### src/rtl/puzzle_move_ctrl_pkg.sv
// ---------------------------------------------------------------------------
// puzzle_move_ctrl_pkg
//   Shared types, constants and helpers for the 8-puzzle move sequencer.
//   Contents:
//     TILE_W, N_TILES, SOLVED_BOARD   board geometry and the goal layout
//     dir_t                           direction the blank tile moves in
//     state_t                         sequencer FSM states
//     legal(pos, dir)                 does the move stay on the 3x3 board
//     target(pos, dir)                blank position after the move
//     bcd_inc(v)                      4-digit BCD +1, saturating at 9999
// ---------------------------------------------------------------------------
package puzzle_move_ctrl_pkg;

   localparam int TILE_W  = 4;
   localparam int N_TILES = 9;

   // Tile i sits at [4i+3:4i]; tiles 0..7 hold 1..8, tile 8 is the blank.
   localparam logic [35:0] SOLVED_BOARD = 36'h0_8765_4321;

   typedef enum logic [1:0] {DIR_UP, DIR_DOWN, DIR_LEFT, DIR_RIGHT} dir_t;
   typedef enum logic [1:0] {IDLE, SHUFFLE, CLEAR} state_t;

   // Column of a board index, written out to avoid a modulo operator.
   function automatic logic [1:0] col_of(input logic [3:0] pos);
      case (pos)
         4'd0, 4'd3, 4'd6: col_of = 2'd0;
         4'd1, 4'd4, 4'd7: col_of = 2'd1;
         default:          col_of = 2'd2;
      endcase
   endfunction

   function automatic logic legal(input logic [3:0] pos, input dir_t dir);
      case (dir)
         DIR_UP:    legal = (pos >= 4'd3);
         DIR_DOWN:  legal = (pos <= 4'd5);
         DIR_LEFT:  legal = (col_of(pos) != 2'd0);
         default:   legal = (col_of(pos) != 2'd2);
      endcase
   endfunction

   function automatic logic [3:0] target(input logic [3:0] pos, input dir_t dir);
      case (dir)
         DIR_UP:    target = pos - 4'd3;
         DIR_DOWN:  target = pos + 4'd3;
         DIR_LEFT:  target = pos - 4'd1;
         default:   target = pos + 4'd1;
      endcase
   endfunction

   // Ripple the carry digit by digit; 9999 is a hard ceiling.
   function automatic logic [15:0] bcd_inc(input logic [15:0] v);
      logic [15:0] r;
      logic        carry;
      r     = v;
      carry = 1'b1;
      if (v != 16'h9999) begin
         for (int d = 0; d < 4; d++) begin
            if (carry) begin
               if (r[d*4 +: 4] == 4'd9) begin
                  r[d*4 +: 4] = 4'd0;
               end else begin
                  r[d*4 +: 4] = r[d*4 +: 4] + 4'd1;
                  carry       = 1'b0;
               end
            end
         end
      end
      return r;
   endfunction

endpackage

### src/rtl/puzzle_move_ctrl_if.sv
// ---------------------------------------------------------------------------
// puzzle_move_ctrl_if
//   Bundle between the button/board side of the system and the move sequencer.
//     btn        raw buttons [0]up [1]down [2]left [3]right [4]scramble
//     board      9 tiles x 4 bits, tile i at [4i+3:4i], 0 = blank
//     blank_pos  index 0..8 of the blank tile
//     move_cnt   4-digit BCD count of legal player moves
//     solved     board equals the goal layout
//     busy       scramble in progress
//   master: drives btn, observes the rest.  slave: the sequencer.
// ---------------------------------------------------------------------------
interface puzzle_move_ctrl_if;

   logic [4:0]  btn;
   logic [35:0] board;
   logic [3:0]  blank_pos;
   logic [15:0] move_cnt;
   logic        solved;
   logic        busy;

   modport master (
      output btn,
      input  board, blank_pos, move_cnt, solved, busy
   );

   modport slave (
      input  btn,
      output board, blank_pos, move_cnt, solved, busy
   );

endinterface

### src/rtl/puzzle_move_ctrl_btn_debounce.sv
// ---------------------------------------------------------------------------
// puzzle_move_ctrl_btn_debounce
//   One push button: 2-FF synchroniser, stability counter, rising-edge pulse.
//   The debounced level only changes after the synchronised input has
//   differed from it for DEBOUNCE_CYCLES consecutive cycles; pulse is high
//   for the single cycle after the debounced level rises.
//   Ports:
//     clk, rst_n   clock, asynchronous active-low reset
//     btn          raw (asynchronous) button level
//     pulse        one-cycle command strobe on an accepted press
// ---------------------------------------------------------------------------
module puzzle_move_ctrl_btn_debounce #(
   parameter int DEBOUNCE_CYCLES = 4
) (
   input  logic clk,
   input  logic rst_n,
   input  logic btn,
   output logic pulse
);

   localparam int CW = (DEBOUNCE_CYCLES > 1) ? $clog2(DEBOUNCE_CYCLES) : 1;
   localparam logic [CW-1:0] CNT_MAX = CW'(DEBOUNCE_CYCLES - 1);

   logic [1:0]    sync_reg;
   logic          level_reg;
   logic          pulse_reg;
   logic [CW-1:0] cnt_reg;

   always_ff @(posedge clk or negedge rst_n) begin
      if (!rst_n) begin
         sync_reg  <= '0;
         level_reg <= 1'b0;
         pulse_reg <= 1'b0;
         cnt_reg   <= '0;
      end else begin
         sync_reg  <= {sync_reg[0], btn};
         pulse_reg <= 1'b0;
         // Any cycle that agrees with the current level restarts the count,
         // so only an unbroken run of the new level is accepted.
         if (sync_reg[1] == level_reg) begin
            cnt_reg <= '0;
         end else if (cnt_reg == CNT_MAX) begin
            level_reg <= sync_reg[1];
            pulse_reg <= sync_reg[1];
            cnt_reg   <= '0;
         end else begin
            cnt_reg <= cnt_reg + CW'(1);
         end
      end
   end

   assign pulse = pulse_reg;

endmodule

### src/rtl/puzzle_move_ctrl.sv
// ---------------------------------------------------------------------------
// puzzle_move_ctrl
//   Move sequencer for the 8-puzzle: debounced button presses become blank
//   tile moves, legal moves swap tiles and bump a BCD move counter, the
//   centre button runs an LFSR-driven scramble of SHUFFLE_MOVES attempts.
//   Ports:
//     clk, rst_n   clock, asynchronous active-low reset
//     bus          puzzle_move_ctrl_if.slave (btn in; board, blank_pos,
//                  move_cnt, solved, busy out)
// ---------------------------------------------------------------------------
module puzzle_move_ctrl
   import puzzle_move_ctrl_pkg::*;
#(
   parameter int          DEBOUNCE_CYCLES = 4,
   parameter int          SHUFFLE_MOVES   = 32,
   parameter logic [15:0] LFSR_SEED       = 16'hACE1
) (
   input  logic               clk,
   input  logic               rst_n,
   puzzle_move_ctrl_if.slave  bus
);

   logic [4:0] cmd;

   for (genvar gi = 0; gi < 5; gi++) begin : g_deb
      puzzle_move_ctrl_btn_debounce #(
         .DEBOUNCE_CYCLES (DEBOUNCE_CYCLES)
      ) u_deb (
         .clk   (clk),
         .rst_n (rst_n),
         .btn   (bus.btn[gi]),
         .pulse (cmd[gi])
      );
   end

   state_t      state_reg, state_next;
   logic [3:0]  tile_reg  [N_TILES];
   logic [3:0]  tile_next [N_TILES];
   logic [3:0]  blank_reg, blank_next;
   logic [15:0] cnt_reg, cnt_next;
   logic [7:0]  shuf_reg, shuf_next;
   logic [15:0] lfsr_reg;
   logic        solved_reg;
   logic        busy_reg;
   logic [35:0] board_flat;

   logic        move_req;
   dir_t        move_dir;
   logic [3:0]  tgt;

   for (genvar gi = 0; gi < N_TILES; gi++) begin : g_flat
      assign board_flat[gi*TILE_W +: TILE_W] = tile_reg[gi];
   end

   always_comb begin
      state_next = state_reg;
      tile_next  = tile_reg;
      blank_next = blank_reg;
      cnt_next   = cnt_reg;
      shuf_next  = shuf_reg;
      move_req   = 1'b0;
      move_dir   = DIR_UP;
      tgt        = blank_reg;

      case (state_reg)
         IDLE: begin
            // Fixed priority; lower-priority strobes in the same cycle are lost.
            if (cmd[4]) begin
               state_next = SHUFFLE;
               shuf_next  = '0;
            end else if (cmd[0]) begin
               move_req = 1'b1;
               move_dir = DIR_UP;
            end else if (cmd[1]) begin
               move_req = 1'b1;
               move_dir = DIR_DOWN;
            end else if (cmd[2]) begin
               move_req = 1'b1;
               move_dir = DIR_LEFT;
            end else if (cmd[3]) begin
               move_req = 1'b1;
               move_dir = DIR_RIGHT;
            end
         end
         SHUFFLE: begin
            // Button strobes are simply not looked at here, so nothing queues.
            move_req  = 1'b1;
            move_dir  = dir_t'(lfsr_reg[1:0]);
            shuf_next = shuf_reg + 8'd1;
            if (shuf_reg == 8'(SHUFFLE_MOVES - 1)) begin
               state_next = CLEAR;
            end
         end
         CLEAR: begin
            cnt_next   = '0;
            state_next = IDLE;
         end
         default: begin
            state_next = IDLE;
         end
      endcase

      if (move_req && legal(blank_reg, move_dir)) begin
         tgt                  = target(blank_reg, move_dir);
         tile_next[blank_reg] = tile_reg[tgt];
         tile_next[tgt]       = '0;
         blank_next           = tgt;
         if (state_reg == IDLE) begin
            cnt_next = bcd_inc(cnt_reg);
         end
      end
   end

   always_ff @(posedge clk or negedge rst_n) begin
      if (!rst_n) begin
         state_reg  <= IDLE;
         for (int i = 0; i < N_TILES; i++) begin
            tile_reg[i] <= SOLVED_BOARD[i*TILE_W +: TILE_W];
         end
         blank_reg  <= 4'd8;
         cnt_reg    <= '0;
         shuf_reg   <= '0;
         lfsr_reg   <= LFSR_SEED;
         solved_reg <= 1'b1;
         busy_reg   <= 1'b0;
      end else begin
         state_reg  <= state_next;
         tile_reg   <= tile_next;
         blank_reg  <= blank_next;
         cnt_reg    <= cnt_next;
         shuf_reg   <= shuf_next;
         // Free-running in every state so the scramble depends on press timing.
         lfsr_reg   <= {lfsr_reg[14:0],
                        lfsr_reg[15] ^ lfsr_reg[13] ^ lfsr_reg[12] ^ lfsr_reg[10]};
         // Compares the current board, so it trails a board update by one cycle.
         solved_reg <= (board_flat == SOLVED_BOARD);
         busy_reg   <= (state_next != IDLE);
      end
   end

   assign bus.board     = board_flat;
   assign bus.blank_pos = blank_reg;
   assign bus.move_cnt  = cnt_reg;
   assign bus.solved    = solved_reg;
   assign bus.busy      = busy_reg;

endmodule

### src/flat_wrapper.sv
// flat-port wrapper written by rule: the top's interface ports become plain ports
module puzzle_move_ctrl_flat import puzzle_move_ctrl_pkg::*;
#(
   parameter int          DEBOUNCE_CYCLES = 4,
   parameter int          SHUFFLE_MOVES   = 32,
   parameter logic [15:0] LFSR_SEED       = 16'hACE1
)
  (clk, rst_n, bus_btn, bus_board, bus_blank_pos, bus_move_cnt, bus_solved, bus_busy);
  puzzle_move_ctrl_if bus_i ();
  input  logic clk;
  input  logic rst_n;
  input wire logic [$bits(bus_i.btn)-1:0] bus_btn;
  output wire logic [$bits(bus_i.board)-1:0] bus_board;
  output wire logic [$bits(bus_i.blank_pos)-1:0] bus_blank_pos;
  output wire logic [$bits(bus_i.move_cnt)-1:0] bus_move_cnt;
  output wire logic [$bits(bus_i.solved)-1:0] bus_solved;
  output wire logic [$bits(bus_i.busy)-1:0] bus_busy;
  assign bus_i.btn = bus_btn;
  assign bus_board = bus_i.board;
  assign bus_blank_pos = bus_i.blank_pos;
  assign bus_move_cnt = bus_i.move_cnt;
  assign bus_solved = bus_i.solved;
  assign bus_busy = bus_i.busy;
  puzzle_move_ctrl #(.DEBOUNCE_CYCLES(DEBOUNCE_CYCLES), .SHUFFLE_MOVES(SHUFFLE_MOVES), .LFSR_SEED(LFSR_SEED)) u_core (.clk(clk), .rst_n(rst_n), .bus(bus_i));
endmodule
### config.mk
export PLATFORM = asap7
export DESIGN_NAME = puzzle_move_ctrl_flat
export DESIGN_NICKNAME = d
export VERILOG_FILES = /design/src/rtl/puzzle_move_ctrl_pkg.sv /design/src/rtl/puzzle_move_ctrl_if.sv /design/src/rtl/puzzle_move_ctrl_btn_debounce.sv /design/src/rtl/puzzle_move_ctrl.sv /design/src/flat_wrapper.sv
export SDC_FILE = /design/constraint.sdc
export NUM_CORES = 1
export LEC_CHECK = 0
export BUFFER_PORTS_ARGS = -buffer_cell BUFx2_ASAP7_75t_R
export CAP_MARGIN = 5
export CORE_ASPECT_RATIO = 1.4
export CORE_MARGIN = 1
export CORE_UTILIZATION = 55
export CORNER = TC
export DETAILED_ROUTE_END_ITERATION = 16
export PLACE_DENSITY = 0.84
export SLEW_MARGIN = 5
export SYNTH_ARGS = -nofsm -noshare
export SYNTH_HDL_FRONTEND = slang
export SYNTH_HIERARCHICAL = 1
export SYNTH_MINIMUM_KEEP_SIZE = 0
export SYNTH_SLANG_ARGS = --single-unit
### constraint.sdc
# times in ps, capacitances in fF
create_clock -name clk -period 380 [get_ports clk]
set_input_delay 0 -clock clk [delete_from_list [all_inputs] [get_ports clk]]
set_output_delay 0 -clock clk [all_outputs]
set_load 1 [all_outputs]
==> impl_metrics.env, run 1 <==
export IMPL_crit_chain="INVx2 > NOR3x1 > OR4x1 > AND2x2 > AND2x2 > OR3x2 > BUFx6f > AO21x1 > AO221x2 > NAND3x2 > AO32x2"
export IMPL_async_flop_share=1.00
export IMPL_setup_viol=45
export IMPL_layout_setup_ws_ps=-32.5
export IMPL_fp_dieW_um=13.2
export IMPL_ys_types=51
export IMPL_layout_nets=988
export IMPL_regArea_um2=43.2
export IMPL_synth_seq_cells=114
export IMPL_slew_viol_final=0
export IMPL_worstHoldPathType="in -> reg"
export IMPL_wl_um=2230
export IMPL_cts_num_sinks=114
export IMPL_power_density_mw_per_mm2=18000
export IMPL_critPathTopFamily="simple AND/OR/NAND/NOR gates"
export IMPL_remaining_drc_errors=0
export IMPL_synth_compound_area_frac=0.228
export IMPL_ctsLongestPathBuffers=2
export IMPL_synthSimpleGateAreaFrac=0.212
export IMPL_hpwlAfterDp_um=1670
export IMPL_syn_mean_instance_area_um2=0.145
export IMPL_area_delta_synth_final_pct=32.0
export IMPL_outcome="finished, violations left"
export IMPL_grt_pass1_wl_um=3470
export IMPL_worstPathMaxFanout=8
export IMPL_dr_first_iter_drc_count=198
export IMPL_path_buf_inv=2
export IMPL_drive_gt1_frac=0.427
export IMPL_crit_arrival_ps=475
export IMPL_nFillCells=772
export IMPL_final_cell_mix="DFFASRHQNx1, TIEHIx1, BUFx3, BUFx2, INVx1"
export IMPL_yosys_area_share_adder=0.00136
export IMPL_synth_xor_area_frac=0.0315
export IMPL_multi_input_area_um2=46.9
export IMPL_p_leak_nw=101
export IMPL_htree_levels=4
export IMPL_syn_instance_count=664
export IMPL_ys_seq_area_frac=0.449
export IMPL_synth_area_um2=96.3
export IMPL_ant_nets=0
export IMPL_start_util=0.562
export IMPL_dpl_cell_area_um2=117
export IMPL_insertion_delay_ps=85
export IMPL_violations="setup timing"
export IMPL_cts_tree="built"
export IMPL_boundaryPins=65
export IMPL_finish_instance_area_um2=127
export IMPL_grt_pass1_vias=7023
export IMPL_drv_cap=0
export IMPL_tightest_slew_ps=133
export IMPL_yosys_warnings=38
export IMPL_skew_ps=6.88
export IMPL_cts_root_buffer="BUFx4"
export IMPL_cp_start_kind="flip-flop"
export IMPL_synth_comb_area_leader="compound AO/OA/AOI/OAI gates"
export IMPL_portBuffers=64
export IMPL_crit_type="reg -> reg"
export IMPL_swShare=0.403
export IMPL_core_area_um2=171
export IMPL_slowest_delay_ps=60
export IMPL_clk_pin_slew_worst_paths_ps=14
export IMPL_max_freq_ghz=2.42
export IMPL_rows=57
export IMPL_combPwrFrac=0.607
export IMPL_via_per_inst=7.05
export IMPL_die_area_um2=233
export IMPL_timing_critical_path_mode_cell="AND2x2"
export IMPL_firstDrtPassIters=5
export IMPL_power_net_switching_mw=0.919
export IMPL_peakVddDrop_uv=11400
export IMPL_slew_headroom=0.584
export IMPL_antennaDiodeCount=0
export IMPL_p_clk_frac=0.170
export IMPL_rsz0062_at_grt="true"
export IMPL_cts_buffers=17
export IMPL_period_needed_ps=412
export IMPL_place_gp_congestion=0.604
export IMPL_dr_total_vias=7792
export IMPL_crit_path_top_delay_cell="DFFASRHQNx1"
export IMPL_end_kind="flip-flop"
export IMPL_grt_max_degree=49
export IMPL_avgRoutedWirePerCell_um=2.02
export IMPL_worstPathRequired_ps=442
export IMPL_fin_setup_tns_ps=-1004
export IMPL_gr_total_overflow=0
export IMPL_hold_violations=0
export IMPL_finalCritPeriodShare=1.09
export IMPL_largest_reg_flops=36
export IMPL_ys_flop_type="DFFASRHQNx1"
export IMPL_p_int_mw=1.36
export IMPL_seqPwrFrac=0.222
export IMPL_die_h_um=17.7
export IMPL_track_usage=0.118
[metal layers]
layer / up-vias / wire (um) / global-route usage
M1: 2818 / - / -
M2: 4262 / 665 / 0.232
M3: 619 / 1270 / 0.279
M4: 93 / 212 / 0.0212
M5: 0 / 82 / 0.0387
M6: 0 / 0 / 0
M7: - / 0 / 0
[kinds of logic (layout without fill, tap and decap cells)]
family,Yosys count,in the layout
adder cells (fa/ha/maj),1,1
other,6,114
AND/OR/NAND/NOR,212,212
XOR/XNOR,18,18
flip-flops,114,114
buffers and inverters,134,354
AO/OA/AOI/OAI,179,179
[cell type report]
class                   count  area share
clock inverters             7     0.00471
repair buffers            219       0.149
well taps                 114      0.0262
inverters                 105      0.0379
flip-flops and latches    114       0.340
clock buffers              23      0.0336
tie cells                 114      0.0392
multi-input cells         410       0.369
[power groups by stage]
stage,Combinational [mW],Sequential [mW],Clock [mW]
2_1_floorplan,0.914,0.493,0
3_3_place_gp,1.28,0.511,0
3_5_place_dp,1.29,0.511,0
4_1_cts,1.34,0.506,0.390
5_1_grt,1.42,0.513,0.402
6_report,1.39,0.508,0.389
[what timing repair did]
item / 4_1_cts / 5_1_grt
hold buffers: 34 / 0
hold endpoints to repair: 119 / 0
cloned: 0 / 1
resized for setup: 11 / 12
endpoints found under the setup margin: 43 / 50
pin swaps: 28 / 24
setup buffers: 10 / 5
[synthesized netlist by cell type, drive strengths merged, types with 19 or more instances]
cell type	instances	area share
AND4	27	0.029
OR3	23	0.021
INV	105	0.049
AND3	25	0.023
NOR2	33	0.030
BUF	29	0.027
OA21	30	0.032
AND2	39	0.036
AO21	43	0.040
AO22	19	0.029
DFFASRHQN	114	0.45
NAND2	24	0.023
[path summary, 6_finish.rpt]
kind                                        startpoint                                 to  slack (ps)  depth (start not counted)
max                        u_core/g_deb[1].u_deb/pulse               u_core/bus.board[22]         -32                         11
min                                         bus_btn[2]  u_core/g_deb[2].u_deb/sync_reg[0]           5                          6
max reg2reg                u_core/g_deb[1].u_deb/pulse               u_core/bus.board[22]         -32                         11
min reg2reg                         u_core/lfsr_reg[4]                 u_core/lfsr_reg[5]          43                          1
max in group asynchronous                        rst_n               u_core/bus.board[14]         235                          7
min in group asynchronous                        rst_n             u_core/bus.move_cnt[3]          11                          6
[per-stage QoR]
step                power (mW)  instances   util  hold slack [ps]  setup slack, ps
floorplan                 1.41        772      -            -26.7            -26.1
global placement          1.79       1026  0.684             5.39            -24.6
detailed placement        1.80       1026  0.684             5.47            -30.0
CTS                       2.24       1100  0.735           0.0467            -26.1
global route              2.34       1106  0.742            0.767            -40.6
finish                    2.28       1106  0.742             5.23            -32.5
[worst reg2reg max path: stages, from the launching register on]
cell and delay [ps]:
DFFASRHQNx1 60, INVx2 20, NOR3x1 20, OR4x1 46
AND2x2 30, AND2x2 23, OR3x2 41, BUFx6f 24
AO21x1 22, AO221x2 42, NAND3x2 27, AO32x2 36
Note: power is estimated with default switching activity, not from simulation.
==> inputs of run 2 (changes only) <==
SETUP_SLACK_MARGIN = 30.0   (was default)
==> impl_metrics.env, run 2 (same netlist as run 1, synthesis figures left out) <==
export IMPL_r2r_start="u_core/state_reg[1]"
export IMPL_grt_pass1_vias=7253
export IMPL_fp_dieW_um=13.2
export IMPL_finalCritPeriodShare=1.08
export IMPL_worstHoldPathType="in -> async"
export IMPL_tightest_slew_ps=227
export IMPL_finish_utilization=0.741
export IMPL_violations="setup timing"
export IMPL_portBuffers=64
export IMPL_cts_buffers=17
export IMPL_firstDrtPassIters=4
export IMPL_fin_setup_tns_ps=-799
export IMPL_cts_num_sinks=114
export IMPL_largest_reg_flops=36
export IMPL_end_kind="flip-flop"
export IMPL_gr_total_overflow=0
export IMPL_setup_viol=43
export IMPL_seqPwrFrac=0.227
export IMPL_dpl_cell_area_um2=117
export IMPL_period_needed_ps=410
export IMPL_hold_violations=0
export IMPL_core_area_um2=171
export IMPL_layout_setup_ws_ps=-30.4
export IMPL_place_ws_ps=-26.1
export IMPL_fin_hold_ws_ps=1.26
export IMPL_clk_pin_slew_worst_paths_ps=14
export IMPL_grt_max_degree=45
export IMPL_rsz0062_at_grt="true"
export IMPL_antennaDiodeCount=0
export IMPL_track_usage=0.118
export IMPL_grt_pass1_wl_um=3480
export IMPL_area_delta_synth_final_pct=31.7
export IMPL_dr_total_vias=7675
export IMPL_combPwrFrac=0.597
export IMPL_power_density_mw_per_mm2=17700
export IMPL_wl_um=2150
export IMPL_rows=57
export IMPL_swShare=0.408
export IMPL_ant_nets=0
export IMPL_drive_gt1_frac=0.426
export IMPL_htree_levels=4
export IMPL_finish_instance_area_um2=127
export IMPL_peakVddDrop_uv=12200
export IMPL_power_net_switching_mw=0.916
export IMPL_start_util=0.562
export IMPL_p_clk_frac=0.176
export IMPL_cts_root_buffer="BUFx4"
export IMPL_worstPathMaxFanout=7
export IMPL_hpwlAfterDp_um=1650
export IMPL_boundaryPins=65
export IMPL_cts_tree="built"
export IMPL_die_h_um=17.7
export IMPL_via_per_inst=6.99
export IMPL_cp_start_kind="flip-flop"
export IMPL_max_freq_ghz=2.44
export IMPL_slew_viol_final=0
export IMPL_remaining_drc_errors=0
export IMPL_layout_nets=978
export IMPL_outcome="finished, violations left"
export IMPL_drv_cap=0
export IMPL_p_leak_nw=100
export IMPL_worstPathRequired_ps=443
export IMPL_ctsLongestPathBuffers=2
export IMPL_crit_arrival_ps=474
export IMPL_final_cell_mix="DFFASRHQNx1, TIEHIx1, BUFx2, INVx1, BUFx3"
export IMPL_insertion_delay_ps=85
export IMPL_crit_type="reg -> reg"
export IMPL_avgRoutedWirePerCell_um=1.96
export IMPL_p_int_mw=1.33
export IMPL_dr_first_iter_drc_count=169
export IMPL_die_area_um2=233
export IMPL_place_gp_congestion=0.589
export IMPL_crit_start="u_core/state_reg[1]"
export IMPL_skew_ps=6.41
export IMPL_slew_headroom=0.290
[run 2: cell types whose count changed in the layout (fill, tap and decap cells not counted), moves of 2 or more]
cell	before	now
BUFx3	101	88
BUFx8	2	0
AND5x2	3	5
INVx6	0	3
INVx4	2	5
AND5x1	8	6
[run 2: repair_timing]
action / 4_1_cts / 5_1_grt
hold buffers: 35 / 0
pin swaps: 19 / 11
setup buffers: 9 / 1
gates resized for setup: 16 / 6
endpoints found under the setup margin: 56 / 56
gates cloned: 1 / 0
endpoints found under the hold margin: 49 / 0
[run 2: critical path: stages, from the launching register on]
cell	delay (ps)
DFFASRHQNx1	62
BUFx6f	26
NAND2x2	12
OR4x1	43
AO32x1	37
AO211x2	31
BUFx6f	21
AND5x2	29
OR4x1	38
AOI221x1	24
AO21x2	36
AO22x2	27
[run 2: cell type report]
class | instances | area [um2]
Clock buffer | 19 | 3.78
Tie cell | 114 | 4.99
Inverter | 105 | 4.80
Clock inverter | 13 | 1.43
Sequential cell | 114 | 43.2
Timing Repair Buffer | 209 | 18.1
Multi-Input combinational cell | 410 | 47.1
Tap cell | 114 | 3.32
Fill cell | 786 | 44.4
[run 2: path summary, 6_finish.rpt]
| check | depth (start not counted) | end | slack [ps] |
|---|---|---|---|
| max in group asynchronous | 5 | u_core/bus.board[14] | 251 |
| setup / recovery | 11 | u_core/bus.board[19] | -30 |
| hold / removal | 6 | u_core/shuf_reg[5] | 1 |
| hold reg to reg | 1 | u_core/lfsr_reg[5] | 44 |
| min in group clk | 7 | u_core/g_deb[0].u_deb/sync_reg[0] | 17 |
| setup reg to reg | 11 | u_core/bus.board[19] | -30 |
[run 2: power groups by stage]
stage / combinational [mW] / clock [mW] / sequential, mW
after detailed placement: 1.26 / 0 / 0.513
after CTS: 1.31 / 0.397 / 0.509
after floorplan: 0.943 / 0 / 0.493
after global placement: 1.25 / 0 / 0.513
after global routing: 1.39 / 0.408 / 0.516
final: 1.34 / 0.394 / 0.509
[run 2: metal layers]
layer,part of all wire,wire (um),global-route usage,vias to the layer above
M1,-,-,-,2796
M2,0.28,608,0.220,4223
M3,0.56,1210,0.271,548
M4,0.097,208,0.0270,108
M5,0.059,127,0.0579,0
M6,0,0,0,0
M7,0,0,0,-
[run 2: metrics by stage]
| step | power, mW | std cells |
|---|---|---|
| 2_1_floorplan | 1.44 | 772 |
| 3_3_place_gp | 1.76 | 1020 |
| 3_5_place_dp | 1.77 | 1020 |
| 4_1_cts | 2.22 | 1097 |
| 5_1_grt | 2.31 | 1098 |
| 6_report | 2.24 | 1098 |
==> inputs of run 3 (changes only) <==
HOLD_SLACK_MARGIN = 3.0   (was default)
REMOVE_ABC_BUFFERS = 1   (was default)
==> impl_metrics.env, run 3 (same netlist as run 1, synthesis figures left out) <==
export IMPL_cts_root_buffer="BUFx4"
export IMPL_grt_pass1_wl_um=3480
export IMPL_place_gp_congestion=0.612
export IMPL_period_needed_ps=406
export IMPL_drv_cap=0
export IMPL_start_util=0.562
export IMPL_wl_m4_um=228
export IMPL_cts_num_sinks=114
export IMPL_peakVddDrop_uv=11200
export IMPL_worst_r2r_path_depth=12
export IMPL_tightest_slew_ps=181
export IMPL_cp_start_kind="flip-flop"
export IMPL_layout_nets=980
export IMPL_skew_ps=4.84
export IMPL_final_cell_mix="DFFASRHQNx1, TIEHIx1, BUFx2, INVx1, BUFx3"
export IMPL_finalCritPeriodShare=1.07
export IMPL_slew_headroom=0.434
export IMPL_remaining_drc_errors=0
export IMPL_power_mw=2.24
export IMPL_hpwlAfterDp_um=1630
export IMPL_boundaryPins=65
export IMPL_violations="setup timing"
export IMPL_crit_arrival_ps=468
export IMPL_avgRoutedWirePerCell_um=2.01
export IMPL_p_leak_nw=100
export IMPL_clk_pin_slew_worst_paths_ps=14
export IMPL_antennaDiodeCount=0
export IMPL_setup_viol=49
export IMPL_crit_path_top_delay_cell="DFFASRHQNx1"
export IMPL_firstDrtPassIters=4
export IMPL_power_density_mw_per_mm2=17800
export IMPL_critPathTopFamily="simple AND/OR/NAND/NOR gates"
export IMPL_ant_nets=0
export IMPL_grt_max_degree=49
export IMPL_path_buf_inv=3
export IMPL_htree_levels=4
export IMPL_hold_violations=0
export IMPL_wl_um=2200
export IMPL_portBuffers=64
export IMPL_cts_tree="built"
export IMPL_drive_gt1_frac=0.423
export IMPL_die_h_um=17.7
export IMPL_rsz0062_at_grt="true"
export IMPL_ctsLongestPathBuffers=2
export IMPL_path_depth=12
export IMPL_fin_hold_ws_ps=15.6
export IMPL_max_freq_ghz=2.47
export IMPL_worstHoldPathType="in -> async"
export IMPL_insertion_delay_ps=84
export IMPL_largest_reg_flops=36
export IMPL_track_usage=0.118
export IMPL_wl_m3_um=1250
export IMPL_rows=57
export IMPL_end_kind="flip-flop"
export IMPL_cts_buffers=17
export IMPL_slew_viol_final=0
export IMPL_slowest_delay_ps=64
export IMPL_core_area_um2=171
export IMPL_crit_type="reg -> reg"
export IMPL_wl_m2_um=657
export IMPL_via_per_inst=6.94
export IMPL_finish_instance_area_um2=126
export IMPL_finish_utilization=0.735
export IMPL_place_ws_ps=-24.1
export IMPL_dpl_cell_area_um2=116
export IMPL_worstPathRequired_ps=442
export IMPL_die_area_um2=233
export IMPL_layout_setup_ws_ps=-25.5
export IMPL_gr_total_overflow=0
export IMPL_dr_first_iter_drc_count=197
export IMPL_dr_total_vias=7629
export IMPL_fp_dieW_um=13.2
export IMPL_crit_chain="BUFx3 > NAND2x2 > OR5x1 > BUFx6f > NAND2x1 > OA211x2 > OR4x1 > BUFx6f > AND4x1 > AO21x1 > NAND2x1 > AO32x2"
export IMPL_worstPathMaxFanout=5
export IMPL_area_delta_synth_final_pct=30.8
export IMPL_outcome="finished, violations left"
export IMPL_grt_pass1_vias=7148
## run 3: area by class of cell
| type | count | area, um2 |
|---|---|---|
| clock buffers | 24 | 4.37 |
| clock inverters | 7 | 0.569 |
| fillers | 792 | 45.3 |
| inverters | 105 | 4.78 |
| multi-input cells | 410 | 46.5 |
| flip-flops and latches | 114 | 43.2 |
| well taps | 114 | 3.32 |
| tie cells | 114 | 4.99 |
| repair buffers | 211 | 18.1 |
## run 3: layer usage
| layer | GRT usage | up-vias | part of all wire |
|---|---|---|---|
| M1 | - | 2800 | - |
| M5 | 0.0355 | 0 | 0.032 |
| M2 | 0.231 | 4168 | 0.30 |
| M4 | 0.0332 | 86 | 0.10 |
| M6 | 0 | 0 | 0 |
| M7 | 0 | - | 0 |
| M3 | 0.274 | 575 | 0.57 |
## run 3: worst paths after layout
path	start	slack (ps)	endpoint
worst max-delay path	u_core/state_reg[1]	-26	u_core/bus.board[22]
worst min-delay path	rst_n	16	u_core/bus.move_cnt[11]
worst max register to register	u_core/state_reg[1]	-26	u_core/bus.board[22]
worst min register to register	u_core/lfsr_reg[11]	42	u_core/lfsr_reg[12]
max in group asynchronous	rst_n	263	u_core/bus.board[5]
min in group clk	bus_btn[3]	20	u_core/g_deb[3].u_deb/sync_reg[0]
## run 3: repair_timing
item | in CTS | in global routing
hold buffers | 35 | 1
hold endpoints to repair | 96 | 2
endpoints found under the setup margin | 56 | 56
setup buffers | 8 | 2
pin swaps | 52 | 16
cloned | 2 | 0
resized for setup | 25 | 9
## run 3: power by group
group | switching (mW) | internal [mW] | leakage (nW)
Combinational | 0.647 | 0.690 | 75.4
Sequential | 0.104 | 0.407 | 17.7
Clock | 0.150 | 0.241 | 7.03
## run 3: through the flow
| stage | TNS [ps] | instances |
|---|---|---|
| 4_1_cts | -534 | 1096 |
| 2_1_floorplan | -4325 | 743 |
| 3_5_place_dp | -657 | 1020 |
| 6_report | -742 | 1099 |
| 5_1_grt | -1205 | 1099 |
| 3_3_place_gp | -528 | 1020 |
## run 3: tightest hold or removal path, cell delays in order
cell   delay [ps]
BUFx2          13
BUFx2          15
BUFx2          16
BUFx2          16
BUFx3          15
BUFx2          63
